===== src/rtl/writeback_scoreboard.sv =====
// Write-back stage: registers memory-stage results, drives the register-file write port,
// and tracks in-flight writes per register so decode can stall on pending sources.

module writeback_scoreboard_entry #(
  parameter int MAX_INFLIGHT = 3,
  parameter int CW           = 2
) (
  input  logic          clk,
  input  logic          rst,
  input  logic          inc,
  input  logic          dec_commit,
  input  logic          dec_squash,
  output logic [CW-1:0] count,
  output logic          ovf_evt,
  output logic          unf_evt
);
  int nxt;

  // Commit and squash may both hit this entry, so the net step spans -2..+1.
  always_comb begin
    nxt     = int'(count) + int'(inc) - int'(dec_commit) - int'(dec_squash);
    ovf_evt = (nxt > MAX_INFLIGHT);
    unf_evt = (nxt < 0);
  end

  always_ff @(posedge clk or posedge rst) begin
    if (rst)           count <= '0;
    else if (unf_evt)  count <= '0;
    else if (!ovf_evt) count <= nxt[CW-1:0];
  end
endmodule

module writeback_scoreboard #(
  parameter int ADDRESS_WIDTH = 5,
  parameter int DATA_WIDTH    = 32,
  parameter int MAX_INFLIGHT  = 3
) (
  input  logic                     clk,
  input  logic                     rst,
  input  logic                     issue_valid,
  input  logic                     issue_RegWrite,
  input  logic [ADDRESS_WIDTH-1:0] issue_Rd,
  input  logic                     squash_valid,
  input  logic [ADDRESS_WIDTH-1:0] squash_Rd,
  input  logic                     mem_valid,
  input  logic                     mem_RegWrite,
  input  logic [ADDRESS_WIDTH-1:0] mem_Rd,
  input  logic [1:0]               mem_ResultSrc,
  input  logic [DATA_WIDTH-1:0]    mem_ALUResult,
  input  logic [DATA_WIDTH-1:0]    mem_ReadData,
  input  logic [DATA_WIDTH-1:0]    mem_PCPlus4,
  input  logic [ADDRESS_WIDTH-1:0] check_A1,
  input  logic [ADDRESS_WIDTH-1:0] check_A2,
  output logic [ADDRESS_WIDTH-1:0] A3,
  output logic                     WE3,
  output logic [DATA_WIDTH-1:0]    WD3,
  output logic                     stall,
  output logic                     sb_overflow,
  output logic                     sb_underflow
);
  localparam int NREG = 2**ADDRESS_WIDTH;
  localparam int CW   = $clog2(MAX_INFLIGHT+1);

  typedef struct packed {
    logic                     valid;
    logic                     reg_write;
    logic [ADDRESS_WIDTH-1:0] rd;
    logic [1:0]               result_src;
    logic [DATA_WIDTH-1:0]    alu_result;
    logic [DATA_WIDTH-1:0]    read_data;
    logic [DATA_WIDTH-1:0]    pc_plus4;
  } wb_req_t;

  wb_req_t wb;

  always_ff @(posedge clk or posedge rst) begin
    if (rst) wb <= '0;
    else     wb <= '{valid: mem_valid, reg_write: mem_RegWrite, rd: mem_Rd,
                     result_src: mem_ResultSrc, alu_result: mem_ALUResult,
                     read_data: mem_ReadData, pc_plus4: mem_PCPlus4};
  end

  always_comb begin
    WD3 = '0;
    case (wb.result_src)
      2'b00:   WD3 = wb.alu_result;
      2'b01:   WD3 = wb.read_data;
      2'b10:   WD3 = wb.pc_plus4;
      default: WD3 = '0;
    endcase
  end

  assign A3  = wb.rd;
  assign WE3 = wb.valid & wb.reg_write & (wb.rd != '0);

  logic [NREG-1:0][CW-1:0] count;
  logic [NREG-1:0]         ovf_evt, unf_evt;

  // x0 is never tracked: it is never counted up, so squashes naming it are ignored too.
  for (genvar r = 0; r < NREG; r++) begin : g_sb
    if (r == 0) begin : g_zero
      assign count[r]   = '0;
      assign ovf_evt[r] = 1'b0;
      assign unf_evt[r] = 1'b0;
    end else begin : g_ent
      writeback_scoreboard_entry #(.MAX_INFLIGHT(MAX_INFLIGHT), .CW(CW)) u_ent (
        .clk       (clk),
        .rst       (rst),
        .inc       (issue_valid & issue_RegWrite & (issue_Rd == ADDRESS_WIDTH'(r))),
        .dec_commit(WE3 & (A3 == ADDRESS_WIDTH'(r))),
        .dec_squash(squash_valid & (squash_Rd == ADDRESS_WIDTH'(r))),
        .count     (count[r]),
        .ovf_evt   (ovf_evt[r]),
        .unf_evt   (unf_evt[r])
      );
    end
  end

  always_ff @(posedge clk or posedge rst) begin
    if (rst) begin
      sb_overflow  <= 1'b0;
      sb_underflow <= 1'b0;
    end else begin
      if (|ovf_evt) sb_overflow  <= 1'b1;
      if (|unf_evt) sb_underflow <= 1'b1;
    end
  end

  // No bypass: the register file commits at the edge, so the WB cycle still stalls.
  assign stall = (count[check_A1] != '0) | (count[check_A2] != '0);
endmodule


===== config.mk =====
export PLATFORM = ihp-sg13g2
export DESIGN_NAME = writeback_scoreboard
export DESIGN_NICKNAME = d
export VERILOG_FILES = /design/src/rtl/writeback_scoreboard.sv
export SDC_FILE = /design/constraint.sdc
export NUM_CORES = 1
export LEC_CHECK = 0
export BUFFER_PORTS_ARGS = -buffer_cell sg13g2_buf_2
export CAP_MARGIN = 20
export CORE_ASPECT_RATIO = 0.7
export CORE_UTILIZATION = 49
export DETAILED_ROUTE_END_ITERATION = 12
export PLACE_DENSITY_LB_ADDON = 0.08
export SETUP_SLACK_MARGIN = 0.3
export SLEW_MARGIN = 20
export SYNTH_ARGS = -nofsm -noshare
export SYNTH_HDL_FRONTEND = slang
export SYNTH_SLANG_ARGS = --single-unit

===== constraint.sdc =====
create_clock -name clk -period 5 [get_ports clk]
set_input_delay 0.75 -clock clk [delete_from_list [all_inputs] [get_ports clk]]
set_output_delay 0.75 -clock clk [all_outputs]
set_load 0.02 [all_outputs]

==> flow_summary_export.csv, run 1 <==
group,metric,value,unit
run_status,status,"complete, but fails checks",
run_status,failed_checks,"fanout limit",
clock_tree,cts_tree,"done",
setup_path,worstPathMaxFanout,8,
detailed_routing,metal4WireLength,1717,µm
floorplanning,io_pins,171,
global_route,grt_pass1_vias,10490,
hold_path,whs_path_depth,2,
layout,nets,1708,
layout,area_growth,9.815,%
global_route,grt_max_degree,17,
detailed_routing,routed_wl,51550,µm
detailed_routing,metal2_length,23910,µm
clock_tree,ctsResizeCount,0,
sta,tightest_slew,580.5,ps
sta,finalCritPeriodShare,0.5362,
clock_tree,clock_latency,380,ps
run,cap_violations,0,
detailed_routing,drt_iter0_drc,688,
clock_tree,clockRootBuffer,"buf_8",
yosys,avgSynthCellArea,14.56,µm²
floorplanning,fp.dieH,208.1,µm
setup_path,startpoint_type,"input port",
yosys,synth_cells,1440,
global_route,grt_pass1_wl,75640,µm
power,power.switching,857.0,µW
clock_tree,clock_sinks,169,
sta,setup_viol,0,
power,leakagePower,1.310,µW
floorplanning,die_x,282.2,µm
sta,fin_skew,11.25,ps
power,swShare,0.2158,
setup_path,slowest_stage,"nand3_1",
hold_path,holdPathEnd,"g_sb[19].g_ent.u_ent.count[1]$_DFFE_PP0P_",
yosys,syn_nets,1570,
detailed_routing,dr.pass1.iters,5,
yosys,synth_area,0.02096,mm²
power,pwr-share-clk,0.359,
clock_tree,hold_buffers,0,
setup_path,cp_slowest_stage_delay,470,ps
setup_path,crit_type,"input port to flip-flop",
setup_path,cp.arrival,2940,ps
place,place_inst,1527,
clock_tree,cts.clk_slew.worst_paths,30,ps
sta,worst_slack,2319,ps
clock_tree,cts_setup_buffers,0,
setup_path,critPathRequiredTime,5260,ps
setup_path,worst-path-buf-inv,3,
detailed_routing,ant_nets,0,
global_route,antenna_found_initial,0,
setup_path,r2r_end,"sb_underflow$_DFFE_PP0P_",
layout,instances_no_fill,1585,
global_route,gr-total-overflow,0,
detailed_routing,drc,0,
yosys,ys_ff_latch,169,
setup_path,cp_cell_sequence,"buf_2, nand3_1, buf_1, buf_1, nor2_1, a221oi_1, nor4_1, nand4_1, or4_1, or3_1",
floorplanning,die-area,0.05872,mm²
sta,max_freq,373.0,MHz
sta,rsz0062_at_grt,"false",
detailed_routing,wl_per_cell,32.52,µm
setup_path,endpoint_kind,"flip-flop",
place,dpl.hpwl,41550,µm
sta,drv_fanout,1,
clock_tree,htreeDepth,5,
power,ir_worst_vdd,5.237,mV
setup_path,critical_path.top_delay_family,"simple AND/OR/NAND/NOR gates",
global_route,grt_usage,0.1131,
place,post-place-ws,2067,ps
power,total_power,3972,µW
clock_tree,cts_buffer_depth,3,
detailed_routing,viasPerCell,6.700,
sta,slew_violations,0,
hold_path,hold_path.startpoint,"g_sb[19].g_ent.u_ent.count[1]$_DFFE_PP0P_",
floorplanning,start_util,0.4995,
power,power_frac_comb,0.123,
setup_path,cpMostUsedCell,"buf_1",
setup_path,reg2reg_slack,2670,ps
detailed_routing,top_layer_used,"Metal5",
power,p_per_area,172.5,mW/mm²
yosys,yosys_warnings,1,
clock_tree,cts_made_buffers,49,
layout,n_antenna_cell,0,
place,io_buffer_count,170,
setup_path,r2r_cells,11,
sta,fin_setup_tns,0,ps
sta,hold_slack,352.8,ps
layout,fill_cells,2388,
sta,hold_viol,0,
setup_path,r2r-start,"A3[4]$_DFF_PP0_",
layout,drive_gt1_frac,0.1634,
yosys,synth_cell_types,37,
detailed_routing,vias,10620,
sta,finalCriticalPeriod,2681,ps
detailed_routing,wl_metal3,25290,µm
sta,relSlewSlack,0.7685,
power,p_int,3113,µW
floorplanning,rows,45,
floorplanning,taps,0,
place,gp_congestion,0.5671,
yosys,ys_seq_area_frac,0.3950,
power,pwr-share-seq,0.519,
floorplanning,core_area,0.04197,mm²
hold_path,hold_path.class,"flip-flop to flip-flop",
how the worst max path moves through the flow:
stage	start	end	slack [ps]	cells past startpoint
after global routing	issue_RegWrite	sb_underflow$_DFFE_PP0P_	2310	10
after floorplan	rst	A3[0]$_DFF_PP0_	1170	1
after detailed placement	issue_RegWrite	sb_underflow$_DFFE_PP0P_	2070	10
final	issue_RegWrite	sb_underflow$_DFFE_PP0P_	2320	10
after CTS	check_A2[0]	stall	2400	7
after global placement	issue_RegWrite	sb_underflow$_DFFE_PP0P_	2110	10
cell usage in the layout, fill, tap and decap left out, types with 33 or more instances in the layout:
cell	instances
a21oi_1	117
a22oi_1	39
and2_1	44
buf_1	97
buf_2	170
buf_8	33
dfrbpq_1	169
inv_1	77
nand2_1	72
nand2b_1	37
nand3_1	60
nand4_1	35
nor2_1	107
nor2b_1	60
nor3_1	56
o21ai_1	156
synthesized netlist by cell type:
master	n	area, µm²
or3_1	20	254.0
or2_1	20	181.4
a221oi_1	19	275.8
mux4_1	18	685.8
a21o_1	15	190.5
dfrbpq_1	169	8279
xor2_1	8	116.1
buf_8	9	212.3
nand3b_1	12	152.4
nand4_1	35	381.0
a22oi_1	39	423.1
nand2_2	1	10.89
nor3_1	56	508.0
inv_1	68	370.1
mux2_1	4	72.58
nor3_2	27	440.9
nor4_2	3	65.32
nor4_1	30	326.6
xnor2_1	27	391.9
and3_1	5	63.50
o21ai_1	156	1415
a21oi_2	1	14.52
or4_1	7	101.6
and2_1	44	399.2
a21oi_1	117	1061
buf_1	118	856.4
nand3_1	60	544.3
nor2b_1	60	544.3
nand2b_2	3	43.55
nor2_2	5	54.43
buf_2	29	263.1
buf_4	22	319.3
buf_16	2	90.72
nor2_1	107	776.6
nand2b_1	37	335.7
and4_1	15	217.7
nand2_1	72	522.5
through the flow:
| step | cell area, µm² | utilization |
|---|---|---|
| after global routing | 23020 | 0.5486 |
| after floorplan | 20960 | - |
| after CTS | 23020 | 0.5486 |
| after detailed placement | 21470 | 0.5115 |
| after global placement | 21470 | 0.5115 |
| final | 23020 | 0.5486 |
registers in the layout (all words and copies together) (netlist names):
name and count:
wb 100, sb_overflow 1, sb_underflow 1, g_sb.g_ent.u_ent.count 62, A3 5
final cells by class:
class / count / area [µm²] / area share
multi-input combinational: 1023 / 10570 / 0.4593
sequential: 169 / 8279 / 0.3596
timing repair buffer: 267 / 2246 / 0.09757
inverter: 68 / 370.1 / 0.01608
clock inverter: 9 / 48.99 / 0.002128
clock buffer: 49 / 1504 / 0.06534
power groups by stage:
stage	combinational [µW]	clock [µW]	sequential (µW)
after floorplan	447	0	1990
after global placement	475	0	2070
after detailed placement	478	0	2070
after CTS	480	1440	2060
after global routing	531	1500	2080
final	487	1420	2060
per-layer routing:
layer / up-vias / track usage
Metal5: - / 0.003780
Metal4: 35 / 0.002882
Metal3: 331 / 0.2053
Metal2: 4821 / 0.2437
Metal1: 5432 / -
cell families (layout without fill, tap and decap cells):
family / after synthesis / after routing / share of synthesized area
and+or+nand+nor: 619 / 619 / 0.2826
muxes: 22 / 22 / 0.03618
buffers and inverters: 248 / 393 / 0.1008
xor gates and xnor gates: 35 / 35 / 0.02424
AOI/OAI and AO/OA: 347 / 347 / 0.1613
DFF: 169 / 169 / 0.3950
worst register-to-register path, delay by kind of cell, from the launching register on:
kind,cells,stage delay [ps]
buf+inv,4,740
flops,1,240
simple gates,7,1240
No activity file was read; power rests on OpenSTA's default activity.
==> run 2: changes to the inputs <==
- clock period: 5 -> 2.7 ns (I/O delays scaled with it)
==> flow_summary_export.csv, run 2 (synthesized netlist as in run 1, its figures left out) <==
group,metric,value,unit
setup_path,slowest_stage,"nand3_1",
sta,finalCriticalPeriod,2143,ps
clock_tree,cts.clk_slew.worst_paths,30,ps
setup_path,cpMostUsedCell,"nand4_1",
layout,instances_no_fill,1598,
sta,setup_viol,0,
global_route,gr-total-overflow,0,
global_route,use_metal2,0.2488,
clock_tree,cts_tree,"done",
sta,drv_fanout,1,
floorplanning,core_area,0.04197,mm²
global_route,grt_max_degree,17,
detailed_routing,drc,0,
global_route,busiest_layer,"Metal2",
setup_path,critical_path.top_delay_family,"simple AND/OR/NAND/NOR gates",
detailed_routing,viasPerCell,6.832,
sta,finalCritPeriodShare,0.7935,
global_route,antenna_found_initial,0,
sta,max_freq,466.7,MHz
sta,fin_skew,13.97,ps
sta,hold_slack,112.9,ps
sta,slew_violations,0,
global_route,grt_pass1_wl,77570,µm
run_status,status,"complete, but fails checks",
layout,nets,1721,
power,p_per_area,317.8,mW/mm²
floorplanning,rows,45,
clock_tree,hold_buffers,0,
place,io_buffer_count,170,
clock_tree,htreeDepth,5,
place,place_inst,1540,
setup_path,cp.arrival,2380,ps
power,leakagePower,1.299,µW
detailed_routing,ant_nets,0,
detailed_routing,routed_wl,52620,µm
layout,mostFrequentLayoutCells,"buf_2, dfrbpq_1, o21ai_1, a21oi_1, nor2_1",
sta,rsz0062_at_grt,"false",
setup_path,startpoint_type,"flip-flop",
clock_tree,clock_latency,380,ps
layout,largest_register_ffs,100,
clock_tree,clockRootBuffer,"buf_8",
setup_path,cp_slowest_stage_delay,480,ps
clock_tree,clock_sinks,169,
setup_path,critPathRequiredTime,2940,ps
power,total_power,7352,µW
floorplanning,fp.dieH,208.1,µm
layout,layout_commonest_cell,"buf_2",
sta,tightest_slew,567.0,ps
run_status,failed_checks,"fanout limit",
layout,fill_cells,2417,
detailed_routing,vias,10920,
layout,top_register,"wb",
clock_tree,cts_setup_buffers,0,
global_route,metal3_usage,0.2089,
floorplanning,die_x,282.2,µm
sta,hold_viol,0,
setup_path,endpoint_kind,"flip-flop",
clock_tree,ctsResizeCount,0,
global_route,metal4_usage,0.002427,
layout,final_util,0.5513,
setup_path,crit_type,"flip-flop to flip-flop",
sta,fin_setup_tns,0,ps
clock_tree,cts_made_buffers,49,
hold_path,hold_path.class,"input port to flip-flop",
setup_path,worstPathMaxFanout,8,
place,gp_congestion,0.5903,
layout,area_growth,10.37,%
detailed_routing,dr.pass1.iters,5,
floorplanning,die-area,0.05872,mm²
setup_path,cp_cell_sequence,"buf_1, nor2b_1, nand3_1, nand4_1, nand2b_1, nand4_1, nor3_1, nand4_1",
layout,drive_gt1_frac,0.1677,
clock_tree,cts_buffer_depth,3,
floorplanning,io_pins,171,
detailed_routing,wl_per_cell,32.93,µm
layout,multiInputGateArea,0.01057,mm²
detailed_routing,drt_iter0_drc,815,
layout,n_antenna_cell,0,
place,dpl.hpwl,43020,µm
layout,regArea,0.008279,mm²
setup_path,worst-path-buf-inv,1,
floorplanning,start_util,0.4995,
sta,relSlewSlack,0.7739,
global_route,grt_usage,0.1160,
global_route,grt_pass1_vias,10860,
power,ir_worst_vdd,4.663,mV
run,cap_violations,0,
floorplanning,taps,0,
## run 2: per-layer routing
metal	wire, µm	part of all wire
Metal5	1049	0.020
Metal3	25750	0.49
Metal4	2047	0.039
Metal2	23780	0.45
## run 2: through the flow
stage          setup WS [ps]  cell area (µm²)
2_1_floorplan          624.3            20970
3_3_place_gp           355.0            21580
3_5_place_dp           338.1            21580
4_1_cts                606.6            23140
5_1_grt                389.3            23140
6_report               557.5            23140
## run 2: cell type report
type	instances	share of cell area
multi-input cells	1023	0.4569
clock buffers	49	0.06501
flip-flops and latches	169	0.3578
repair buffers	280	0.1020
inverters	68	0.01608
clock inverters	9	0.002117
## run 2: path summary, 6_finish.rpt
| kind | from | endpoint | slack (ps) | cells past startpoint |
|---|---|---|---|---|
| max | A3[3]$_DFF_PP0_ | sb_overflow$_DFFE_PP0P_ | 560 | 8 |
| max in group asynchronous | rst | g_sb[29].g_ent.u_ent.count[0]$_DFFE_PP0P_ | 1700 | 5 |
| min reg2reg | g_sb[21].g_ent.u_ent.count[1]$_DFFE_PP0P_ | g_sb[21].g_ent.u_ent.count[1]$_DFFE_PP0P_ | 350 | 2 |
| max reg2reg | A3[3]$_DFF_PP0_ | sb_overflow$_DFFE_PP0P_ | 560 | 8 |
| min in group asynchronous | rst | wb[8]$_DFF_PP0_ | 440 | 3 |
| min | mem_ALUResult[18] | wb[82]$_DFF_PP0_ | 110 | 1 |
## run 2: worst register-to-register path, stage by stage, from the launching register on
cell and delay, ps:
dfrbpq_1 220, buf_1 170, nor2b_1 190, nand3_1 480, nand4_1 190, nand2b_1 150
nand4_1 250, nor3_1 240, nand4_1 120
## run 2: where the power goes
| part | total [µW] | switching, µW | internal, µW |
|---|---|---|---|
| sequential | 3830 | 230 | 3600 |
| clock | 2610 | 842 | 1770 |
| combinational | 914 | 510 | 404 |
